File: src/rtl/prog_loader_pkg.sv
// Shared types and constants for the serial program loader.
package prog_loader_pkg;

    localparam int BYTE_W = 8;
    localparam int WORD_W = 16;
    localparam int CSUM_W = BYTE_W;

    typedef enum logic [2:0] {
        ST_IDLE,
        ST_COUNT,
        ST_HI,
        ST_LO,
        ST_CHECK,
        ST_DONE,
        ST_ERR
    } state_t;

    // States in which a load is in progress and bytes are accepted.
    function automatic logic is_active(input state_t s);
        return s inside {ST_COUNT, ST_HI, ST_LO, ST_CHECK};
    endfunction

endpackage

File: src/rtl/prog_loader_if.sv
// Byte-stream handshake plus instruction-memory write port of the loader.
interface prog_loader_if #(
    parameter int ADDR_W = 6
);
    import prog_loader_pkg::*;

    logic [BYTE_W-1:0] in_data;
    logic              in_valid;
    logic              in_ready;
    logic              mem_we;
    logic [ADDR_W-1:0] mem_addr;
    logic [WORD_W-1:0] mem_wdata;

    // Environment side: produces bytes, observes memory writes.
    modport master (
        output in_data,
        output in_valid,
        input  in_ready,
        input  mem_we,
        input  mem_addr,
        input  mem_wdata
    );

    // Loader side: consumes bytes, drives memory writes.
    modport slave (
        input  in_data,
        input  in_valid,
        output in_ready,
        output mem_we,
        output mem_addr,
        output mem_wdata
    );

endinterface

File: src/rtl/prog_loader_timeout.sv
// Idle-cycle counter: cleared on activity, counts while enabled, flags expiry.
module prog_loader_timeout #(
    parameter int TIMEOUT = 1000000,
    parameter int TO_W    = $clog2(TIMEOUT + 1)
) (
    input  logic clk,
    input  logic rst_n,
    input  logic clr,
    input  logic en,
    output logic expire
);

    logic [TO_W-1:0] count_q;
    logic [TO_W-1:0] count_d;

    // Next count: clear has priority, otherwise advance while enabled.
    always_comb begin
        count_d = count_q;
        if (clr) begin
            count_d = '0;
        end else if (en) begin
            count_d = count_q + TO_W'(1);
        end
    end

    // Counter register.
    always_ff @(posedge clk or negedge rst_n) begin
        if (!rst_n) begin
            count_q <= '0;
        end else begin
            count_q <= count_d;
        end
    end

    // Expiry fires on the edge that would make the idle count reach TIMEOUT.
    always_comb begin
        expire = en && !clr && (count_q == TO_W'(TIMEOUT - 1));
    end

endmodule

File: src/rtl/prog_loader.sv
// Serial program loader: count byte, big-endian 16-bit words, XOR checksum.
module prog_loader
    import prog_loader_pkg::*;
#(
    parameter int ADDR_W  = 6,
    parameter int DEPTH   = 64,
    parameter int TIMEOUT = 1000000,
    parameter int TO_W    = $clog2(TIMEOUT + 1)
) (
    input  logic            clk,
    input  logic            rst_n,
    input  logic            start,
    prog_loader_if.slave    bus,
    output logic            busy,
    output logic            done,
    output logic            err,
    output logic            cpu_rst_n,
    output logic [ADDR_W:0] words_loaded
);

    state_t state_q;
    state_t state_d;

    logic active;
    logic hs;
    logic start_acc;
    logic count_ok;
    logic last_word;
    logic csum_ok;
    logic expire;
    logic timer_clr;

    logic [ADDR_W:0]       n_q,         n_d;
    logic [BYTE_W-1:0]     hi_q,        hi_d;
    logic [CSUM_W-1:0]     csum_q,      csum_d;
    logic                  mem_we_q,    mem_we_d;
    logic [ADDR_W-1:0]     mem_addr_q,  mem_addr_d;
    logic [WORD_W-1:0]     mem_wdata_q, mem_wdata_d;
    logic [ADDR_W:0]       words_q,     words_d;

    // Handshake and decision terms shared by the FSM and datapath.
    always_comb begin
        active    = is_active(state_q);
        hs        = active && bus.in_valid;
        start_acc = start && !active;
        timer_clr = hs || start_acc;
        count_ok  = (bus.in_data != '0) && ({1'b0, bus.in_data} <= 9'(DEPTH));
        last_word = (words_q == (n_q - (ADDR_W + 1)'(1)));
        csum_ok   = (bus.in_data == csum_q);
    end

    prog_loader_timeout #(
        .TIMEOUT (TIMEOUT),
        .TO_W    (TO_W)
    ) u_timeout (
        .clk    (clk),
        .rst_n  (rst_n),
        .clr    (timer_clr),
        .en     (active),
        .expire (expire)
    );

    // State register.
    always_ff @(posedge clk or negedge rst_n) begin
        if (!rst_n) begin
            state_q <= ST_IDLE;
        end else begin
            state_q <= state_d;
        end
    end

    // Next-state logic.
    always_comb begin
        state_d = state_q;
        case (state_q)
            ST_IDLE, ST_DONE, ST_ERR: begin
                if (start) state_d = ST_COUNT;
            end
            ST_COUNT: begin
                if (hs)          state_d = count_ok ? ST_HI : ST_ERR;
                else if (expire) state_d = ST_ERR;
            end
            ST_HI: begin
                if (hs)          state_d = ST_LO;
                else if (expire) state_d = ST_ERR;
            end
            ST_LO: begin
                if (hs)          state_d = last_word ? ST_CHECK : ST_HI;
                else if (expire) state_d = ST_ERR;
            end
            ST_CHECK: begin
                if (hs)          state_d = csum_ok ? ST_DONE : ST_ERR;
                else if (expire) state_d = ST_ERR;
            end
            default: state_d = ST_IDLE;
        endcase
    end

    // Outputs: status decoded from state, memory port straight from flops.
    always_comb begin
        bus.in_ready  = active;
        busy          = active;
        done          = (state_q == ST_DONE);
        err           = (state_q == ST_ERR);
        cpu_rst_n     = (state_q == ST_DONE);
        bus.mem_we    = mem_we_q;
        bus.mem_addr  = mem_addr_q;
        bus.mem_wdata = mem_wdata_q;
        words_loaded  = words_q;
    end

    // Datapath next values: count, high byte, checksum and write port.
    always_comb begin
        n_d         = n_q;
        hi_d        = hi_q;
        csum_d      = csum_q;
        mem_we_d    = 1'b0;
        mem_addr_d  = mem_addr_q;
        mem_wdata_d = mem_wdata_q;
        words_d     = words_q;
        if (start_acc) begin
            words_d    = '0;
            csum_d     = '0;
            mem_addr_d = '0;
        end else if (hs) begin
            case (state_q)
                ST_COUNT: begin
                    if (count_ok) n_d = (ADDR_W + 1)'(bus.in_data);
                    csum_d = csum_q ^ bus.in_data;
                end
                ST_HI: begin
                    hi_d   = bus.in_data;
                    csum_d = csum_q ^ bus.in_data;
                end
                ST_LO: begin
                    // Word index equals words written so far; N <= DEPTH keeps it in range.
                    mem_wdata_d = {hi_q, bus.in_data};
                    mem_addr_d  = words_q[ADDR_W-1:0];
                    mem_we_d    = 1'b1;
                    words_d     = words_q + (ADDR_W + 1)'(1);
                    csum_d      = csum_q ^ bus.in_data;
                end
                default: ;
            endcase
        end
    end

    // Datapath registers.
    always_ff @(posedge clk or negedge rst_n) begin
        if (!rst_n) begin
            n_q         <= '0;
            hi_q        <= '0;
            csum_q      <= '0;
            mem_we_q    <= 1'b0;
            mem_addr_q  <= '0;
            mem_wdata_q <= '0;
            words_q     <= '0;
        end else begin
            n_q         <= n_d;
            hi_q        <= hi_d;
            csum_q      <= csum_d;
            mem_we_q    <= mem_we_d;
            mem_addr_q  <= mem_addr_d;
            mem_wdata_q <= mem_wdata_d;
            words_q     <= words_d;
        end
    end

endmodule

File: src/flat_wrapper.sv
// flat-port wrapper written by rule: the top's interface ports become plain ports
module prog_loader_flat import prog_loader_pkg::*;
#(
    parameter int ADDR_W  = 6,
    parameter int DEPTH   = 64,
    parameter int TIMEOUT = 1000000,
    parameter int TO_W    = $clog2(TIMEOUT + 1)
)
  (clk, rst_n, start, busy, done, err, cpu_rst_n, words_loaded, bus_in_data, bus_in_valid, bus_in_ready, bus_mem_we, bus_mem_addr, bus_mem_wdata);
  prog_loader_if #(.ADDR_W(ADDR_W)) bus_i ();
  input  logic clk;
  input  logic rst_n;
  input  logic start;
  output logic busy;
  output logic done;
  output logic err;
  output logic cpu_rst_n;
  output logic [ADDR_W:0] words_loaded;
  input wire logic [$bits(bus_i.in_data)-1:0] bus_in_data;
  input wire logic [$bits(bus_i.in_valid)-1:0] bus_in_valid;
  output wire logic [$bits(bus_i.in_ready)-1:0] bus_in_ready;
  output wire logic [$bits(bus_i.mem_we)-1:0] bus_mem_we;
  output wire logic [$bits(bus_i.mem_addr)-1:0] bus_mem_addr;
  output wire logic [$bits(bus_i.mem_wdata)-1:0] bus_mem_wdata;
  assign bus_i.in_data = bus_in_data;
  assign bus_i.in_valid = bus_in_valid;
  assign bus_in_ready = bus_i.in_ready;
  assign bus_mem_we = bus_i.mem_we;
  assign bus_mem_addr = bus_i.mem_addr;
  assign bus_mem_wdata = bus_i.mem_wdata;
  prog_loader #(.ADDR_W(ADDR_W), .DEPTH(DEPTH), .TIMEOUT(TIMEOUT), .TO_W(TO_W)) u_core (.clk(clk), .rst_n(rst_n), .start(start), .bus(bus_i), .busy(busy), .done(done), .err(err), .cpu_rst_n(cpu_rst_n), .words_loaded(words_loaded));
endmodule
File: config.mk
export PLATFORM = asap7
export DESIGN_NAME = prog_loader_flat
export DESIGN_NICKNAME = d
export VERILOG_FILES = /design/src/rtl/prog_loader_pkg.sv /design/src/rtl/prog_loader_if.sv /design/src/rtl/prog_loader_timeout.sv /design/src/rtl/prog_loader.sv /design/src/flat_wrapper.sv
export SDC_FILE = /design/constraint.sdc
export NUM_CORES = 1
export LEC_CHECK = 0
export CAP_MARGIN = 20
export CORE_MARGIN = 1.5
export CORE_UTILIZATION = 61
export CORNER = BC
export DETAILED_ROUTE_END_ITERATION = 10
export DONT_BUFFER_PORTS = 1
export GPL_TIMING_DRIVEN = 0
export PLACE_DENSITY_LB_ADDON = 0.08
export SYNTH_ARGS = -nofsm -noshare
export SYNTH_HDL_FRONTEND = slang
export SYNTH_HIERARCHICAL = 1
export SYNTH_MINIMUM_KEEP_SIZE = 0
export SYNTH_SLANG_ARGS = --single-unit
File: constraint.sdc
# times in ps, capacitances in fF
create_clock -name clk -period 830 [get_ports clk]
set_input_delay 166 -clock clk [delete_from_list [all_inputs] [get_ports clk]]
set_output_delay 166 -clock clk [all_outputs]
set_load 10 [all_outputs]
==> flow_summary.toml, run 1 <==
[status]
outcome = "completed"

[global_routing]
grt_overflow = 0
grt_max_degree = 77
grt_pass1_vias = 3700
grt_usage_pct = 7.91
grt_pass1_wl_mm = 1.76

[cts]
cts-resized-gates = 0
cts_setup_buffers = 0
clkSinkCount = 76
numCtsBuffers = 9
cts_root_buffer = "BUFx2"
insertion_delay_ps = 48
cts_tree = "built"
cts.clk_slew.worst_paths_ps = 32
h-tree-depth = 3
ctsLongestPathBuffers = 2
cts_hold_buf = 0

[finish]
regArea_sq_um = 28.8
layout-drive-gt1-share_pct = 31.7
layout_common_cells = "76 x DFFASRHQNx1, 76 x TIEHIx1, 45 x INVx1"
fill_cells = 514
multi_input_area_sq_um = 28.8
fin_nets = 515
synthToLayoutAreaGrowth_pct = 11.4
n_antenna_cell = 0

[place]
dp_hpwl_um = 807
port_buffers = 0
gp_congestion = 0.533

[floorplanning]
fp.dieH_um = 13.1
die-area_sq_um = 172
die_w_um = 13.1
fp-row-count = 36
core-area_sq_um = 97.6
io_pins = 47
start_util_pct = 63.9

[drt]
route.m4.wl_um = 87
wire_per_inst_um = 1.91
vias = 4085
postRouteWirelength_mm = 1.11
drc = 0
ant_nets = 0
viasPerCell = 7.04
drt-initial-drc-count = 106
m3_length_um = 584
drt-m2-wl_um = 379
first_pass_iters = 4

[worst_hold_path]
min_path_cells = 1
hp-class = "reg -> reg"

[pwr]
p_sw_uw = 301
power_uw = 650
vdd.ir_drop.worst_mv = 4.09
p_per_area_nw_per_um2 = 9370
sw_frac_of_total_pct = 46.2
leakagePower_uw = 0.0356
p_clk_share_pct = 13.4
combPwrFrac_pct = 53.7
seqPwrFrac_pct = 33.0
p_int_uw = 350

[worst_setup_path]
r2r_cells = 14
critPathRequiredTime_ps = 664
crit_fanout = 10
cp_data_arrival_time_ps = 252
cp-start-kind = "register"
worst-setup-path-type = "reg -> out"
crit_path_end_kind = "output pin"

[sta]
grt_setup_unrepaired = "no"
tns_ps = 0
slew_headroom_pct = 56.7
final-hold-violation-count = 0
post-route-min-period_ps = 418
maxSlewViolCount = 0
timing.final.crit_share_pct = 50.4
fmax_ghz = 2.39
setup-violations-final = 0
skew_ps = 5.60
worstMarginPinSlew_ps = 139

[synth]
syn_area_sq_um = 62.3
avgSynthCellArea_sq_um = 0.149
yosysUniqueCellTypes = 39
synth_seq_cells = 76
synth_area_leaders = "DFFASRHQNx1 46%, XNOR2x2 7.2%, AND2x2 4.8%"
ys_warn_count = 34
yosysTopAreaCellShare_pct = 46.2
ys_seq_area_share_pct = 46.2
yosysTopAreaCell = "DFFASRHQNx1"
postSynthCellCount = 418

[job]
max_cap_violations = 0
-- final cells by class --
type	count	share of cell area [%]
Tie cell	76	4.79
Inverter	48	3.11
Multi-Input combinational cell	268	41.5
Tap cell	72	3.02
Sequential cell	76	41.5
Clock buffer	11	1.53
Clock inverter	5	1.01
Buffer	24	3.53
-- synthesized netlist by cell type (all sizes together) --
master and count:
AO32 1, OR3 17, AND2 35, AND4 8, INV 48, OAI21 13
OR5 6, AND5 3, AOI211 1, NOR3 5, AO221 3, TIEHI 2
OA31 2, AND3 19, NOR2 14, OA21 19, BUF 24, DFFASRHQN 76
OR2 11, XOR2 5, AO21 23, NAND2 29, OA211 10, MAJ 1
OR4 12, XNOR2 31
-- final timing paths --
check                                       startpoint  slack (ps)                            to
min reg2reg                u_core/u_timeout/count_q[5]          43   u_core/u_timeout/count_q[5]
min in group asynchronous                        rst_n          97  u_core/u_timeout/count_q[12]
min                        u_core/u_timeout/count_q[5]          43   u_core/u_timeout/count_q[5]
max                                  u_core/state_q[2]         412                          busy
max reg2reg                          u_core/state_q[2]         451             u_core/state_q[2]
max in group asynchronous                        rst_n         687                u_core/hi_q[7]
-- state kept, by name, indices dropped and copies added, names as in the netlist --
register and flops:
u_core/bus.mem_addr 6, u_core/words_loaded 7, u_core/hi_q 8, u_core/bus.mem_we 1
u_core/csum_q 8, u_core/n_q 7, u_core/u_timeout/count_q 20, u_core/state_q 3
u_core/bus.mem_wdata 16
-- stage by stage --
stage          hold slack, ps  utilization [%]  std cells  area, sq um  worst slack (ps)
5_1_grt                  45.5             71.1        580         69.4               405
3_5_place_dp             43.8             69.3        564         67.7               430
2_1_floorplan            41.6                -        492         65.6               455
4_1_cts                  43.9             71.1        580         69.4               412
6_report                 43.2             71.1        580         69.4               412
3_3_place_gp             43.3             69.3        564         67.7               433
-- power groups by stage --
stage	clock network [uW]	logic, uW	registers, uW
2_1_floorplan	0	326	214
3_3_place_gp	0	346	217
3_5_place_dp	0	349	218
4_1_cts	86.9	350	215
5_1_grt	90.8	362	218
6_report	86.9	349	214
-- metal layers --
metal	vias up	share of wire [%]	GRT usage (%)
M1	1475	-	-
M2	2307	34	17.0
M3	250	53	17.4
M4	53	7.9	1.58
M5	0	5.0	2.55
M6	0	0	0
M7	-	0	0
-- cell families (layout without fill, tap and decap cells) --
logic type | Yosys count | after routing | synth area share, %
xor+xnor | 36 | 36 | 9.33
flops | 76 | 76 | 46.2
buf+inv | 72 | 88 | 7.39
simple gates | 159 | 159 | 24.2
other cells | 2 | 76 | 0.140
fa+ha+maj | 1 | 1 | 0.210
compound gates | 72 | 72 | 12.5
-- worst max-delay path, stage by stage (launching register included) --
cell and delay [ps]:
DFFASRHQNx1 56, BUFx6f 22, INVx2 14, XNOR2x1 24, INVx1 42, BUFx2 41
Note: power is estimated with default switching activity, not from simulation.
==> run 2, diff against run 1 <==
--- a/config.mk
+++ b/config.mk
@@ -7,7 +7,7 @@
 export LEC_CHECK = 0
 export CAP_MARGIN = 20
 export CORE_MARGIN = 1.5
-export CORE_UTILIZATION = 61
+export CORE_UTILIZATION = 57
 export CORNER = BC
 export DETAILED_ROUTE_END_ITERATION = 10
 export DONT_BUFFER_PORTS = 1
==> constraint.sdc (replaced) <==
# times in ps, capacitances in fF
create_clock -name clk -period 380 [get_ports clk]
set_input_delay 76 -clock clk [delete_from_list [all_inputs] [get_ports clk]]
set_output_delay 76 -clock clk [all_outputs]
set_load 10 [all_outputs]
==> flow_summary.toml, run 2 (synthesis gave the netlist of run 1 again) <==
[sta]
setup-violations-final = 0
post-route-min-period_ps = 356
timing.final.crit_share_pct = 93.8
maxSlewViolCount = 0
grt_setup_unrepaired = "no"
tns_ps = 0
worstMarginPinSlew_ps = 108
slew_headroom_pct = 66.3
fmax_ghz = 2.81
fin_ws_ps = 23.6
final-hold-violation-count = 0
skew_ps = 4.57

[worst_setup_path]
reg2reg_to = "u_core/state_q[2]"
crit_path_end_kind = "register"
rr_startpoint = "u_core/state_q[2]"
cp-start-kind = "register"
cp-endpoint = "u_core/state_q[2]"
cp_data_arrival_time_ps = 394
worst-setup-path-type = "reg -> reg"
r2r_cells = 14
crit_fanout = 10
critPathLaunch = "u_core/state_q[2]"
critPathRequiredTime_ps = 417
r2r_slack_ps = 24

[global_routing]
grt_overflow = 0
grt_usage_pct = 7.54
grt_pass1_vias = 3661
grt_max_degree = 77
grt_pass1_wl_mm = 1.78

[place]
port_buffers = 0
dp_hpwl_um = 810
dp_slack_ps = 3.90
gp_congestion = 0.526
dp.cells = 568

[drt]
first_pass_iters = 4
viasPerCell = 6.73
drt-initial-drc-count = 51
ant_nets = 0
drc = 0
vias = 3933
postRouteWirelength_mm = 1.10
wire_per_inst_um = 1.88

[finish]
largest_reg_flops = 20
fin_util_pct = 64.9
layout-drive-gt1-share_pct = 31.9
fin_nets = 515
top_register = "u_core/u_timeout/count_q"
fill_cells = 563
n_antenna_cell = 0
layout_common_cells = "76 x DFFASRHQNx1, 76 x TIEHIx1, 44 x INVx1"
final_cell_count_no_fill = 584
synthToLayoutAreaGrowth_pct = 11.2

[cts]
numCtsBuffers = 9
clkSinkCount = 76
ctsLongestPathBuffers = 2
h-tree-depth = 3
cts_root_buffer = "BUFx2"
cts.clk_slew.worst_paths_ps = 29
insertion_delay_ps = 48
cts_tree = "built"
cts_setup_buffers = 0

[floorplanning]
core-area_sq_um = 107
fp-row-count = 38
io_pins = 47
die-area_sq_um = 181
start_util_pct = 58.3
fp.dieH_um = 13.5
die_w_um = 13.5

[pwr]
leakagePower_uw = 0.0356
p_per_area_nw_per_um2 = 20500
vdd.ir_drop.worst_mv = 9.92
power_uw = 1420

[status]
outcome = "completed"

[job]
max_cap_violations = 0

[worst_hold_path]
hp-class = "in -> async"
==> run 2: changes by cell type in the layout (fill, tap and decap cells not counted) <==
cell	before	now
INVx4	0	2
INVx5	3	1
BUFx12	1	2
BUFx2	23	24
BUFx8	1	0
CKINVDCx5p33	1	0
INVx1	45	44
INVx2	2	3
==> run 2: final cells by class <==
| cell class | instances | area [sq um] | area share (%) |
|---|---|---|---|
| multi-input cells | 268 | 28.8 | 41.6 |
| flip-flops and latches | 76 | 28.8 | 41.5 |
| tie cells | 76 | 3.32 | 4.79 |
| plain buffers | 24 | 2.45 | 3.53 |
| well taps | 76 | 2.22 | 3.20 |
| inverters | 48 | 2.17 | 3.13 |
| clock buffers | 12 | 1.20 | 1.72 |
| clock inverters | 4 | 0.350 | 0.505 |
==> run 2: worst min-delay path by stage <==
| stage | slack, ps | cells after the start | end |
|---|---|---|---|
| 4_1_cts | 6 | 0 | u_core/words_loaded[1] |
| 2_1_floorplan | 42 | 1 | u_core/u_timeout/count_q[5] |
| 3_5_place_dp | 44 | 1 | u_core/u_timeout/count_q[5] |
| 3_3_place_gp | 43 | 1 | u_core/u_timeout/count_q[5] |
| 6_report | 6 | 0 | u_core/words_loaded[0] |
| 5_1_grt | 2 | 0 | u_core/words_loaded[1] |
==> run 2: repair_timing <==
action                                  CTS  global route
endpoints found under the setup margin    0             1
hold endpoints to repair                  0             0
resized for setup                         0             1
hold buffers                              0             0
==> run 2: stage by stage <==
step	cell area (sq um)	hold WS (ps)
2_1_floorplan	65.6	41.6
3_3_place_gp	67.8	43.3
3_5_place_dp	67.8	43.5
4_1_cts	69.3	6.06
5_1_grt	69.4	1.82
6_report	69.4	6.29
==> run 2: power by group <==
group / total (uW) / switching, uW / internal [uW]
Clock: 188 / 110 / 77.8
Sequential: 469 / 78.0 / 391
Combinational: 763 / 462 / 300
==> run 2: per-layer routing <==
| metal | vias to the layer above | global-route usage [%] | wire (um) |
|---|---|---|---|
| M2 | 2221 | 16.1 | 395 |
| M5 | 0 | 2.44 | 47 |
| M3 | 193 | 16.3 | 575 |
| M4 | 45 | 1.76 | 82 |
| M6 | 0 | 0 | 0 |
| M1 | 1474 | - | - |
| M7 | - | 0 | 0 |
==> run 2: critical path, stage by stage, from the launching register on <==
cell         delay (ps)
DFFASRHQNx1          55
BUFx6f               22
INVx2                14
XNOR2x1              25
INVx2                27
NAND2x1              20
NAND2x1              19
INVx1                30
AND4x1               25
AND4x1               23
OR2x2                18
AND2x2               15
AO21x1               15
AND2x2               15
AO221x1              17
==> run 3, diff against run 2 <==
--- a/config.mk
+++ b/config.mk
@@ -11,7 +11,6 @@
 export CORNER = BC
 export DETAILED_ROUTE_END_ITERATION = 10
 export DONT_BUFFER_PORTS = 1
-export GPL_TIMING_DRIVEN = 0
 export PLACE_DENSITY_LB_ADDON = 0.08
 export SYNTH_ARGS = -nofsm -noshare
 export SYNTH_HDL_FRONTEND = slang
==> flow_summary.toml, run 3 (synthesis gave the netlist of run 1 again) <==
[status]
outcome = "completed"

[cts]
cts_setup_buffers = 0
cts_tree = "built"
cts_root_buffer = "BUFx2"
ctsLongestPathBuffers = 2
clkSinkCount = 76
insertion_delay_ps = 47
cts_hold_buf = 0
h-tree-depth = 3
numCtsBuffers = 9
cts.clk_slew.worst_paths_ps = 29
cts-resized-gates = 0

[sta]
timing.final.crit_share_pct = 84.9
fmax_ghz = 3.10
worstMarginPinSlew_ps = 129
grt_setup_unrepaired = "no"
post-route-min-period_ps = 323
final-hold-violation-count = 0
slew_headroom_pct = 59.5
holdWs_ps = 6.50
maxSlewViolCount = 0
setup-violations-final = 0
tns_ps = 0
skew_ps = 4.30

[drt]
wire_per_inst_um = 1.91
first_pass_iters = 4
drt-initial-drc-count = 90
drc = 0
postRouteWirelength_mm = 1.08
ant_nets = 0
vias = 3891
viasPerCell = 6.89

[floorplanning]
core-area_sq_um = 107
fp.dieH_um = 13.5
io_pins = 47
fp-row-count = 38
die_w_um = 13.5
start_util_pct = 58.3
die-area_sq_um = 181

[finish]
n_antenna_cell = 0
top_register = "u_core/u_timeout/count_q"
synthToLayoutAreaGrowth_pct = 7.76
layout-drive-gt1-share_pct = 29.0
fin_nets = 497
design_area_sq_um = 67.2
layout_common_cells = "76 x DFFASRHQNx1, 76 x TIEHIx1, 45 x INVx1"
largest_reg_flops = 20

[worst_setup_path]
worst-setup-path-type = "reg -> reg"
crit_top_cell = "INVx1"
critPathRequiredTime_ps = 414
cp_num_cells = 8
cp_data_arrival_time_ps = 356
slowest_delay_ps = 78
crit_path_end_kind = "register"
cp-start-kind = "register"
worstPathCellList = "INVx2, XNOR2x1, INVx1, BUFx3, INVx1, OR5x1, OAI21x1, AND3x2"
cp.buffers_inverters = 4
cpLargestDelayFamily = "buffers and inverters"
cpMaxStageDelayCell = "OR5x1"
r2r_cells = 8
crit_fanout = 16

[global_routing]
grt_pass1_wl_mm = 1.75
grt_pass1_vias = 3561
grt_max_degree = 77
grt_usage_pct = 7.37
grt_overflow = 0

[place]
dp_hpwl_um = 770
place_area_sq_um = 65.9
port_buffers = 0
gp_congestion = 0.536

[pwr]
p_per_area_nw_per_um2 = 20500
power_uw = 1380
leakagePower_uw = 0.0325
vdd.ir_drop.worst_mv = 12.2

[job]
max_cap_violations = 0

[worst_hold_path]
hp-class = "in -> async"
run 3: cell count changes in the layout (fill, tap and decap cells not counted), sizes merged:
cell	previous run	this run
INV	52	53
BUF	36	16
run 3: power by group:
group | switching (uW) | internal (uW) | leakage [uW]
sequential | 76.2 | 391 | 0.00832
combinational | 455 | 288 | 0.0233
clock | 111 | 58.5 | 0.000930
run 3: path summary, 6_finish.rpt:
| check | from | to | slack (ps) |
|---|---|---|---|
| worst max-delay path | u_core/state_q[2] | u_core/u_timeout/count_q[19] | 57 |
| worst min-delay path | rst_n | u_core/bus.mem_addr[0] | 6 |
| worst max register to register | u_core/state_q[2] | u_core/u_timeout/count_q[19] | 57 |
| worst min register to register | u_core/u_timeout/count_q[5] | u_core/u_timeout/count_q[5] | 44 |
| max in group asynchronous | rst_n | u_core/u_timeout/count_q[11] | 337 |
| min in group clk | bus_in_data[3] | u_core/hi_q[3] | 26 |
run 3: area by class of cell:
class                           count  area, sq um
Clock buffer                       10        0.889
Fill cell                         595         39.7
Tie cell                           76         3.32
Sequential cell                    76         28.8
Clock inverter                      5        0.423
Timing Repair Buffer                6        0.525
Multi-Input combinational cell    268         28.8
Tap cell                           76         2.22
Inverter                           48         2.16
run 3: layer usage:
layer	up-vias	wire length (um)	global-route usage [%]
M1	1439	-	-
M2	2174	387	15.8
M3	231	548	15.5
M4	47	90	1.80
M5	0	53	2.82
M6	0	0	0
M7	-	0	0
run 3: metrics by stage:
step | util [%] | setup WS, ps | std cells
4_1_cts | 62.8 | 60.5 | 565
2_1_floorplan | - | 39.0 | 492
6_report | 62.8 | 57.3 | 565
5_1_grt | 62.8 | 48.8 | 565
3_5_place_dp | 61.6 | 63.8 | 550
3_3_place_gp | 61.6 | 67.2 | 550
